File: src/rtl/adat_tx_mc.sv
`default_nettype none
// ============================================================================
// Module   : adat_tx_mc
// Purpose  : ADAT optical-format transmitter. Packs multichannel PCM words
//            from a 2-entry FIFO into 256-bit ADAT frames (normal or SMUX 2x)
//            and emits them NRZI-encoded, one frame bit per CLK_DIV clocks.
// Options  : ADAT_TX_UNDERRUN_REPEAT_EN - when defined, an underrun frame
//            repeats the slot data of the last successfully loaded frame;
//            otherwise underrun frames carry all-zero slots.
// Revision : 1.0 - initial release
// ============================================================================
module adat_tx_mc #(
    parameter int SAMPLE_W = 24,
    parameter int CHANNELS = 8,
    parameter int CLK_DIV  = 2
) (
    input  logic                         clk_i,
    input  logic                         rst_i,
    input  logic                         enable_i,
    input  logic                         smux_i,
    input  logic [CHANNELS*SAMPLE_W-1:0] sample_i,
    input  logic                         sample_valid_i,
    output logic                         sample_ready_o,
    input  logic [3:0]                   user_i,
    output logic                         adat_o,
    output logic                         frame_start_o,
    output logic                         underrun_o
);

    localparam int         c_WORD_W   = CHANNELS * SAMPLE_W;
    localparam logic [3:0] c_DIV_LAST = 4'(CLK_DIV - 1);

    // Left-justify a sample into a 24-bit slot (MSB at bit 23).
    function automatic logic [23:0] f_just(input logic [SAMPLE_W-1:0] s);
        f_just = 24'(s) << (24 - SAMPLE_W);
    endfunction

    // Assemble a frame, first transmitted bit at [255].
    function automatic logic [255:0] f_build(input logic [3:0] u, input logic [191:0] slots);
        logic [255:0] f;
        int           pos;
        f          = '0;
        f[245]     = 1'b1;
        f[244:241] = u;
        f[240]     = 1'b1;
        for (int s = 0; s < 8; s++) begin
            for (int n = 0; n < 6; n++) begin
                pos              = 239 - s * 30 - n * 5;
                f[pos]           = 1'b1;
                f[pos - 1 -: 4]  = slots[s * 24 + 20 - 4 * n +: 4];
            end
        end
        f_build = f;
    endfunction

    logic [3:0]          r_div;
    logic [7:0]          r_bit;
    logic [255:0]        r_shift;
    logic                r_adat;
    logic                r_fs;
    logic                r_under;
    logic                r_ready;
    logic [1:0]          r_count;
    logic [c_WORD_W-1:0] r_mem [2];
`ifdef ADAT_TX_UNDERRUN_REPEAT_EN
    logic [191:0]        r_last;
    logic [191:0]        w_last_nxt;
`endif

    logic [3:0]          w_div_nxt;
    logic [7:0]          w_bit_nxt;
    logic [255:0]        w_shift_nxt;
    logic                w_adat_nxt;
    logic                w_fs_nxt;
    logic                w_under_nxt;
    logic                w_ready_nxt;
    logic [1:0]          w_count_nxt;
    logic [c_WORD_W-1:0] w_mem_nxt [2];

    logic                w_tick;
    logic                w_load;
    logic [1:0]          w_need;
    logic                w_have;
    logic [1:0]          w_pop;
    logic                w_push;
    logic [1:0]          w_count_left;
    logic [23:0]         w_ch_old [8];
    logic [23:0]         w_ch_new [8];
    logic [191:0]        w_slots;
    logic [191:0]        w_frame_slots;
    logic [255:0]        w_frame;

    assign w_tick = enable_i && (r_div == 4'd0);
    assign w_load = w_tick && (r_bit == 8'd0);
    assign w_need = smux_i ? 2'd2 : 2'd1;
    assign w_have = (r_count >= w_need);
    assign w_pop  = (w_load && w_have) ? w_need : 2'd0;
    assign w_push = sample_valid_i && r_ready;

    // Pad both FIFO entries out to 8 justified channels; absent channels are zero.
    for (genvar gi = 0; gi < 8; gi++) begin : g_chan
        if (gi < CHANNELS) begin : g_used
            assign w_ch_old[gi] = f_just(r_mem[0][gi * SAMPLE_W +: SAMPLE_W]);
            assign w_ch_new[gi] = f_just(r_mem[1][gi * SAMPLE_W +: SAMPLE_W]);
        end else begin : g_unused
            assign w_ch_old[gi] = 24'd0;
            assign w_ch_new[gi] = 24'd0;
        end
    end

    // Slot mapping: normal = channel k in slot k; SMUX = older/newer interleaved.
    always_comb begin
        w_slots = '0;
        for (int k = 0; k < 8; k++) begin
            if (!smux_i) begin
                w_slots[k * 24 +: 24] = w_ch_old[k];
            end else if (k % 2 == 1) begin
                w_slots[k * 24 +: 24] = w_ch_new[k / 2];
            end else begin
                w_slots[k * 24 +: 24] = w_ch_old[k / 2];
            end
        end
    end

    // Slot data actually sent: fresh data, or the underrun substitute.
    always_comb begin
`ifdef ADAT_TX_UNDERRUN_REPEAT_EN
        w_frame_slots = w_have ? w_slots : r_last;
`else
        w_frame_slots = w_have ? w_slots : 192'd0;
`endif
    end

    assign w_frame = f_build(user_i, w_frame_slots);

    // Bit timing, frame load and NRZI encoding.
    always_comb begin
        w_div_nxt   = r_div;
        w_bit_nxt   = r_bit;
        w_shift_nxt = r_shift;
        w_adat_nxt  = r_adat;
        w_fs_nxt    = 1'b0;
        w_under_nxt = 1'b0;
        if (!enable_i) begin
            w_div_nxt = 4'd0;
            w_bit_nxt = 8'd0;
        end else begin
            w_div_nxt = (r_div == c_DIV_LAST) ? 4'd0 : r_div + 4'd1;
            if (w_tick) begin
                w_bit_nxt = r_bit + 8'd1;
                if (w_load) begin
                    w_shift_nxt = w_frame << 1;
                    w_adat_nxt  = r_adat ^ w_frame[255];
                    w_fs_nxt    = 1'b1;
                    w_under_nxt = !w_have;
                end else begin
                    w_shift_nxt = r_shift << 1;
                    w_adat_nxt  = r_adat ^ r_shift[255];
                end
            end
        end
    end

    // FIFO: entry 0 is the oldest; pops shift down, a push lands behind survivors.
    always_comb begin
        w_mem_nxt[0] = r_mem[0];
        w_mem_nxt[1] = r_mem[1];
        w_count_left = r_count - w_pop;
        if (w_pop == 2'd1) begin
            w_mem_nxt[0] = r_mem[1];
        end
        if (w_push) begin
            if (w_count_left == 2'd0) begin
                w_mem_nxt[0] = sample_i;
            end else begin
                w_mem_nxt[1] = sample_i;
            end
        end
        w_count_nxt = w_count_left + {1'b0, w_push};
        w_ready_nxt = (w_count_nxt != 2'd2);
    end

`ifdef ADAT_TX_UNDERRUN_REPEAT_EN
    // Remember the slot data of every successfully loaded frame.
    always_comb begin
        w_last_nxt = r_last;
        if (w_load && w_have) begin
            w_last_nxt = w_slots;
        end
    end
`endif

    // State registers with synchronous reset.
    always_ff @(posedge clk_i) begin
        if (rst_i) begin
            r_div    <= 4'd0;
            r_bit    <= 8'd0;
            r_shift  <= '0;
            r_adat   <= 1'b0;
            r_fs     <= 1'b0;
            r_under  <= 1'b0;
            r_ready  <= 1'b0;
            r_count  <= 2'd0;
            r_mem[0] <= '0;
            r_mem[1] <= '0;
`ifdef ADAT_TX_UNDERRUN_REPEAT_EN
            r_last   <= '0;
`endif
        end else begin
            r_div    <= w_div_nxt;
            r_bit    <= w_bit_nxt;
            r_shift  <= w_shift_nxt;
            r_adat   <= w_adat_nxt;
            r_fs     <= w_fs_nxt;
            r_under  <= w_under_nxt;
            r_ready  <= w_ready_nxt;
            r_count  <= w_count_nxt;
            r_mem[0] <= w_mem_nxt[0];
            r_mem[1] <= w_mem_nxt[1];
`ifdef ADAT_TX_UNDERRUN_REPEAT_EN
            r_last   <= w_last_nxt;
`endif
        end
    end

    assign sample_ready_o = r_ready;
    assign adat_o         = r_adat;
    assign frame_start_o  = r_fs;
    assign underrun_o     = r_under;

endmodule
`default_nettype wire

File: config.mk
export PLATFORM = ihp-sg13g2
export DESIGN_NAME = adat_tx_mc
export DESIGN_NICKNAME = d
export VERILOG_FILES = /design/src/rtl/adat_tx_mc.sv
export SDC_FILE = /design/constraint.sdc
export NUM_CORES = 1
export LEC_CHECK = 0
export ABC_AREA = 1
export ABC_CLOCK_PERIOD_IN_PS = 2000
export CORE_ASPECT_RATIO = 1.4
export CORE_UTILIZATION = 55
export DETAILED_ROUTE_END_ITERATION = 16
export DONT_BUFFER_PORTS = 1
export PLACE_DENSITY = 0.84
export SLEW_MARGIN = 20
export SYNTH_ARGS = -nofsm -noshare
export SYNTH_HDL_FRONTEND = slang
export SYNTH_SLANG_ARGS = --single-unit
File: constraint.sdc
create_clock -name clk_i -period 2 [get_ports clk_i]
set_input_delay 0.4 -clock clk_i [delete_from_list [all_inputs] [get_ports clk_i]]
set_output_delay 0.4 -clock clk_i [all_outputs]
set_load 0.01 [all_outputs]
== Word-level counts from Yosys, hierarchy flattened ==
Memory sizes are Yosys's and may differ from the RTL's.
Cells that the tools add are included.

* Order comparisons: 1
* Equal/unequal tests: 3
* Add/sub/neg operators: 4
* Bitwise logic cells: 6
* Muxes and demuxes: 22
* Reduce and logical (&&, ||, !) cells: 14

{| class="wikitable"
|+ Operators with widths
! cell !! count
|-
| $mux W192 || 6
|-
| $mux W384 || 1
|-
| $mux W256 || 1
|-
| $mux W24 || 7
|-
| $add A8 B1 Y8 const B || 1
|-
| $logic_not A8 Y1 || 1
|-
| $reduce_or A3 Y1 || 2
|-
| $mux W1 || 5
|-
| $add A4 B1 Y4 const B || 1
|-
| $eq A4 B1 Y1 const B || 1
|-
| $logic_and A1 B1 Y1 || 4
|-
| $logic_not A4 Y1 || 1
|-
| $mux W2 || 2
|-
| $reduce_or A4 Y1 || 1
|-
| $not A1 Y1 || 3
|-
| $reduce_and A3 Y1 || 1
|-
| $add A2 B1 Y2 || 1
|-
| $eq A2 B1 Y1 const B || 1
|-
| $ge A2 B2 Y1 || 1
|-
| $logic_not A2 Y1 || 1
|-
| $ne A2 B2 Y1 const B || 1
|-
| $or A1 B1 Y1 || 2
|-
| $reduce_and A2 Y1 || 1
|-
| $reduce_or A2 Y1 || 1
|-
| 3 further kinds || 3
|}

* Register bits after elaboration: 274
* Input bits: 201
* Word-level logic and storage cells: 59
* RAM bits: 384
* Memories kept: 1

{| class="wikitable"
|+ Memory list
! memory !! words !! bits a word !! read ports !! clocked after Yosys merged registers in !! write ports !! RTL line !! text
|-
| r_mem || 2 || 192 || 2 || 0 || 2 || 64 || <nowiki>logic [c_WORD_W-1:0] r_mem [2];</nowiki>
|}

== Longest topological paths before layout ==
Gate-level depths: netlist of the first run.

* Depth after elaboration: 10
* Gate-level depth with buffers: 16

== Worst setup path before layout of the first run ==
No wires, ideal clock.

* Kind: input-to-reg
* Start point: input smux_i
* End point: memory r_mem[0][11] in the netlist's numbering
* Setup slack: 402 ps
* Setup time: 126 ps
* Buffers on the path: 6
* Cell stages on the path: 13
* Arrival: 1472 ps
* Cell sequence: buf_4 o21ai_1 nand4_1 buf_4 nand2_1 nand2_2 buf_8 nand3_1 buf_8 buf_16 buf_4 nand3_1 a21oi_1

{| class="wikitable"
|+ RTL lines
! what !! RTL line !! text
|-
| start: declaration || 20 || <nowiki>input logic smux_i,</nowiki>
|-
| end: declaration || 64 ||
|}

==> key figures, run 1 <==
Outcome
  – Outcome: complete, but fails checks
  – Failing checks: fanout limit

Worst setup path
  – CP max-delay cell: dfrbpq_1
  – Most frequent CP cell: buf_4
  – Max incr delay on CP: 0.21 ns
  – Buf/Inv on CP: 5
  – Crit path DAT: 2.06 ns
  – CP Capture Type: register
  – R2r setup slk: 0.12 ns
  – Worst-path fanout max: 8
  – CP top delay family: simple AND/OR/NAND/NOR gates
  – Critical path class: reg -> reg
  – Crit-path cells: nor2_2, nand2_2, nor2b_2, nand4_1, nand2_1, nand2_2, nand3_1, buf_4, buf_8, buf_4, buf_4, buf_1, nand3_1, a21oi_1
  – Worst setup SP type: register
  – Required @ worst endpoint: 2.18 ns

Synthesis
  – Cells after Synth: 3977
  – Sequential area share after synthesis: 51.4%
  – Seq cells post-synth: 657
  – Ys Warns: 1
  – Synthesized cell area: 62600 um2
  – Netlist cell types: 31
  – Syn avg cell area: 15.8 um2

Cells and area
  – Register area: 32200 um2
  – FILL cells: 5353
  – N_diodes: 0
  – Share of cells above drive strength 1: 6.37%
  – Multi-input gate area: 24700 um2
  – Commonest cells after routing, fill and taps aside: 657 x dfrbpq_1, 657 x tiehi, 591 x nand2_1
  – Nets: 5121
  – Syn-to-layout area delta: 17.6%

Global route
  – Vias in the first global route: 29200
  – Initial antenna violation count: 0
  – Global route overflow: 0
  – Largest net degree at the start of global routing: 405
  – Total track usage: 12.8%
  – First-pass GRT wire length: 211 mm

Floorplanning
  – Tapcells: 0
  – Die area: 139000 um2
  – Initial Utilization: 55.5%
  – I/O pin total: 205
  – Die H: 434 um
  – Die W: 320 um
  – Core Box Area: 113000 um2
  – Row cnt: 105

Clock tree
  – TritonCTS clock tree: done
  – H-tree Lvls: 4
  – CTS Buf Count: 100
  – Later-pin clock latency in the skew report: 0.34 ns
  – Post-CTS Hold Fix Bufs: 0
  – CTS max path bufs: 3
  – Clock Tree Root: buf_16
  – Clock sink count: 657
  – Clk slew on worst S/H paths: 0.02 ns

Detailed routing
  – Drt via density: 6.30
  – Drt pass-1 iters: 5
  – DR WL/cell: 28.2 um
  – Drt initial violations: 2675
  – # DRC: 0
  – Routed Antenna Nets: 0
  – Vias after detailed routing: 31100
  – Final wirelength: 139 mm

Timing
  – Fmax: 0.532 GHz
  – Layout Skew: 0.00979 ns
  – # setup viols final: 0
  – Final Critical Period: 1.88 ns
  – Final Hold Vio Count: 0
  – Max-fanout violation count: 2
  – Tcrit/Tclk final: 94.0%
  – Worst slew margin: 50.8%
  – Slew @ Worst Pin: 1.23 ns
  – Max-slew violations: 0
  – Min Hold Slack: 0.113 ns

Power and ir drop
  – Static leakage: 2920 nW
  – Worst IR drop on VDD: 14.8 mV
  – Overall power: 33.8 mW
  – Power density over the cells: 458 nW/um2

Place
  – Port Buf Inserts: 0
  – DP HPWL: 104 mm
  – Global placer's final weighted congestion: 0.516

Min path
  – Hold WC Path Type: in -> reg

Run
  – MaxCap Viol Count: 0
==> registers in the layout, indices dropped and copies added, names as in the netlist, 2 cells and up <==
signal / cells
r_shift: 255
r_bit: 8
r_div: 4
r_mem: 384
r_count: 2
==> metal layers <==
layer,vias to the layer above,GRT usage [%],wire (um)
Metal3,1533,17.6,54000
Metal2,14100,34.0,71800
Metal1,15400,-,-
Metal5,-,0,233
Metal4,32,1.37,13100
==> synth_stat cells <==
library cell  instances  area share, %
nor2_2                4          0.070
nand3_1             384            5.6
tiehi                 1          0.012
o21ai_1             243            3.5
mux2_1              167            4.8
buf_16               12           0.87
nor2b_1               4          0.058
buf_8                29            1.1
inv_4                 1          0.017
nand2_1             593            6.9
buf_4                62            1.4
dfrbpq_1            657             51
a21o_1                1          0.020
nand2b_1              2          0.029
a21oi_1             440            6.4
buf_1               222            2.6
nand2_2               4          0.070
xnor2_1               2          0.046
and3_1                1          0.020
inv_1               254            2.2
nor2_1              414            4.8
a22oi_1             203            3.5
and2_1                1          0.014
nor3_2                1          0.026
nor2b_2               3          0.061
nand4_1             193            3.4
a21oi_2               1          0.023
inv_2                 2          0.023
a221oi_1              2          0.046
nor3_1               11           0.16
buf_2                63           0.91
==> what timing repair did <==
action                                 in CTS  in global routing
setup buffers                               0                  7
endpoints found under the hold margin       0                  0
gates resized for setup                     0                 19
setup endpoints to repair                   0                283
==> final timing paths <==
kind | from | end | cells past startpoint
worst max-delay path | r_div[0] | r_mem[0][4] | 14
worst min-delay path | rst_i | r_shift[243] | 1
worst max register to register | r_div[0] | r_mem[0][4] | 14
worst min register to register | r_shift[189] | r_shift[190] | 2
==> layout make-up <==
type / count / share of cell area, %
sequential: 657 / 43.7
multi-input combinational: 2674 / 33.6
timing repair buffer: 573 / 7.28
clock buffer: 114 / 7.02
tie: 657 / 6.47
inverter: 257 / 1.92
clock inverter: 1 / 0.00739
==> metrics by stage <==
step           TNS, ns  setup slack [ns]  cells  area, um2  util [%]
2_1_floorplan        0             0.402   4633      67400         -
3_3_place_gp     -2.91            -0.102   4810      68300      60.5
3_5_place_dp     -7.57            -0.153   4810      68300      60.5
4_1_cts              0           0.00261   4925      73500      65.1
5_1_grt        -0.0718           -0.0244   4933      73600      65.2
6_report             0             0.121   4933      73600      65.2
==> kinds of logic (layout without fill, tap and decap cells) <==
group                     count (synthesis)  count (layout)  synth area share [%]
other                                     1             657                0.0116
DFF                                     657             657                  51.4
and+or+nand+nor                        1615            1615                  21.1
muxes                                   167             167                  4.84
buffers and inverters                   645             945                  9.13
xor gates and xnor gates                  2               2                0.0463
AOI/OAI and AO/OA                       890             890                  13.5
==> power breakdown <==
| group | total [mW] | switching, mW | internal (mW) |
|---|---|---|---|
| combinational | 2.36 | 1.47 | 0.889 |
| sequential | 19.1 | 0.382 | 18.7 |
| clock | 12.3 | 4.07 | 8.26 |
No activity file was read; power rests on OpenSTA's default activity.
==> run 2: changes to the inputs <==
- GPL_TIMING_DRIVEN: unset -> 0
- SKIP_LAST_GASP: unset -> 1
==> run 2 against run 1 <==
The flow finishes with violations (fanout limit, setup timing). Die area did not move. Largest power group unchanged. Sequential cell count is the same. Fmax down 6.1%. Power grew 3.4%. Largest cell class unchanged. First-iteration DRC count up 35%.
==> key figures, run 2 (synthesis results as in run 1) <==
Timing
  – Worst setup margin: -0.000211 ns
  – Final TNS setup: -0.000211 ns
  – Final Critical Period: 2.00 ns
  – Worst slew margin: 81.3%
  – Final Hold Vio Count: 0
  – RSZ-0062 raised after global routing: true
  – Fmax: 0.500 GHz
  – Tcrit/Tclk final: 100%
  – # setup viols final: 1
  – Max-slew violations: 0
  – Min Hold Slack: 0.179 ns
  – Max-fanout violation count: 1
  – Layout Skew: 0.0109 ns
  – Slew @ Worst Pin: 0.469 ns

Clock tree
  – CTS Buf Count: 100
  – Later-pin clock latency in the skew report: 0.34 ns
  – Clock sink count: 657
  – CTS max path bufs: 3
  – Clk slew on worst S/H paths: 0.03 ns
  – Clock Tree Root: buf_16
  – H-tree Lvls: 4
  – Post-CTS Hold Fix Bufs: 0
  – TritonCTS clock tree: done

Place
  – Placed insts: 5006
  – DP Area: 70100 um2
  – Global placer's final weighted congestion: 0.516
  – DP HPWL: 129 mm
  – Port Buf Inserts: 0

Cells and area
  – Non-Filler Instances: 5170
  – Regs by FF count: r_mem (384), r_shift (255), r_bit (8)
  – N_diodes: 0
  – Max reg flops: 384
  – Syn-to-layout area delta: 26.4%
  – FILL cells: 4729
  – Biggest register: r_mem
  – Multi-input gate area: 25900 um2
  – Nets: 5358
  – Final Instance Area: 79200 um2
  – Most common cell after layout, fill and taps aside: tiehi
  – Commonest cells after routing, fill and taps aside: 657 x tiehi, 654 x dfrbpq_1, 460 x buf_1
  – Register area: 32200 um2
  – Share of cells above drive strength 1: 14.8%

Worst setup path
  – Critical path class: reg -> reg
  – Crit path DAT: 2.20 ns
  – Worst setup SP type: register
  – CP Capture Type: register
  – Worst-path fanout max: 8
  – Reg2Reg Depth: 16
  – Max incr delay on CP: 0.20 ns
  – CP max-delay cell: dfrbpq_1
  – Required @ worst endpoint: 2.20 ns
  – Crit-path cells: nor2_1, nand2_1, nor2_2, nand4_1, buf_4, nand2_1, nand2_2, buf_8, nand3_1, buf_8, buf_16, buf_2, buf_4, buf_2, nand3_1, a21oi_2

Floorplanning
  – Row cnt: 105
  – Die area: 139000 um2
  – Tapcells: 0
  – Core Box Area: 113000 um2
  – Die H: 434 um
  – Die W: 320 um
  – I/O pin total: 205
  – Initial Utilization: 55.5%

Run
  – MaxCap Viol Count: 0

Global route
  – Initial antenna violation count: 0
  – Metal4 Resource Use GR: 2.90%
  – Metal3 usage: 21.1%
  – First-pass GRT wire length: 240 mm
  – GRT busiest layer: Metal2
  – Global route overflow: 0
  – Grt Metal2 use: 38.4%
  – Total track usage: 15.1%
  – Vias in the first global route: 31100
  – Largest net degree at the start of global routing: 17

Power and ir drop
  – Worst IR drop on VDD: 12.4 mV
  – Power density over the cells: 441 nW/um2
  – Static leakage: 2750 nW

Detailed routing
  – Drt via density: 6.66
  – DR WL/cell: 33.6 um
  – Final wirelength: 174 mm
  – Routed Antenna Nets: 0
  – Wl on Metal2: 81.5 mm
  – Metal4 wire length: 25.2 mm
  – Metal3 Routed Length: 66.7 mm
  – Drt initial violations: 3622
  – Drt pass-1 iters: 5
  – Vias after detailed routing: 34400
  – # DRC: 0

Min path
  – Hold WC Path Type: in -> reg
  – Hold Path Depth: 2

Outcome
  – Outcome: complete, but fails checks
  – Failing checks: fanout limit, setup timing
-- run 2: cell types whose count changed in the layout (fill, tap and decap cells not counted), sizes merged --
cell  change
buf     +237
-- run 2: worst max-delay path, delay by kind of cell, from the launching register on --
family          cells  cell delay [ns]
buf+inv             7             0.71
simple gates        8             0.81
flops               1             0.20
compound gates      1             0.14
-- run 2: routing by layer --
layer   share of wire [%]  vias up
Metal3                 38     2677
Metal5               0.14        -
Metal2                 47    15800
Metal4                 14       44
Metal1                  -    15900
-- run 2: area by class of cell --
cell class	instances	share of cell area, %
Timing Repair Buffer	425	6.32
Inverter	257	1.78
Tie cell	657	6.02
Sequential cell	657	40.7
Buffer	385	5.96
Clock buffer	114	6.53
Clock inverter	1	0.00688
Multi-Input combinational cell	2674	32.7
-- run 2: path summary, 6_finish.rpt --
kind	start	endpoint	slack, ns
max	r_bit[0]	r_mem[0][16]	-0.0002
min	sample_i[157]	r_mem[0][349]	0.18
max reg2reg	r_bit[0]	r_mem[0][16]	-0.0002
min reg2reg	r_shift[74]	r_shift[75]	0.28
-- run 2: metrics by stage --
step / util (%) / power (mW) / setup WS (ns)
2_1_floorplan: - / 20.8 / 0.402
3_3_place_gp: 59.7 / 21.5 / -0.0604
3_5_place_dp: 62.1 / 21.8 / -1.06
4_1_cts: 67.2 / 34.1 / 0.000871
5_1_grt: 70.1 / 35.5 / -0.148
6_report: 70.1 / 34.9 / -0.000211
-- run 2: power by group --
part	total [mW]	internal, mW	switching [mW]
Combinational	3.34	1.38	1.95
Clock	12.5	8.27	4.19
Sequential	19.1	18.7	0.415
Total	34.9	28.3	6.55
-- run 2: timing repair --
item	CTS	global route
setup endpoints to repair	627	480
setup buffers	19	33
pin swaps	3	86
resized for setup	138	531
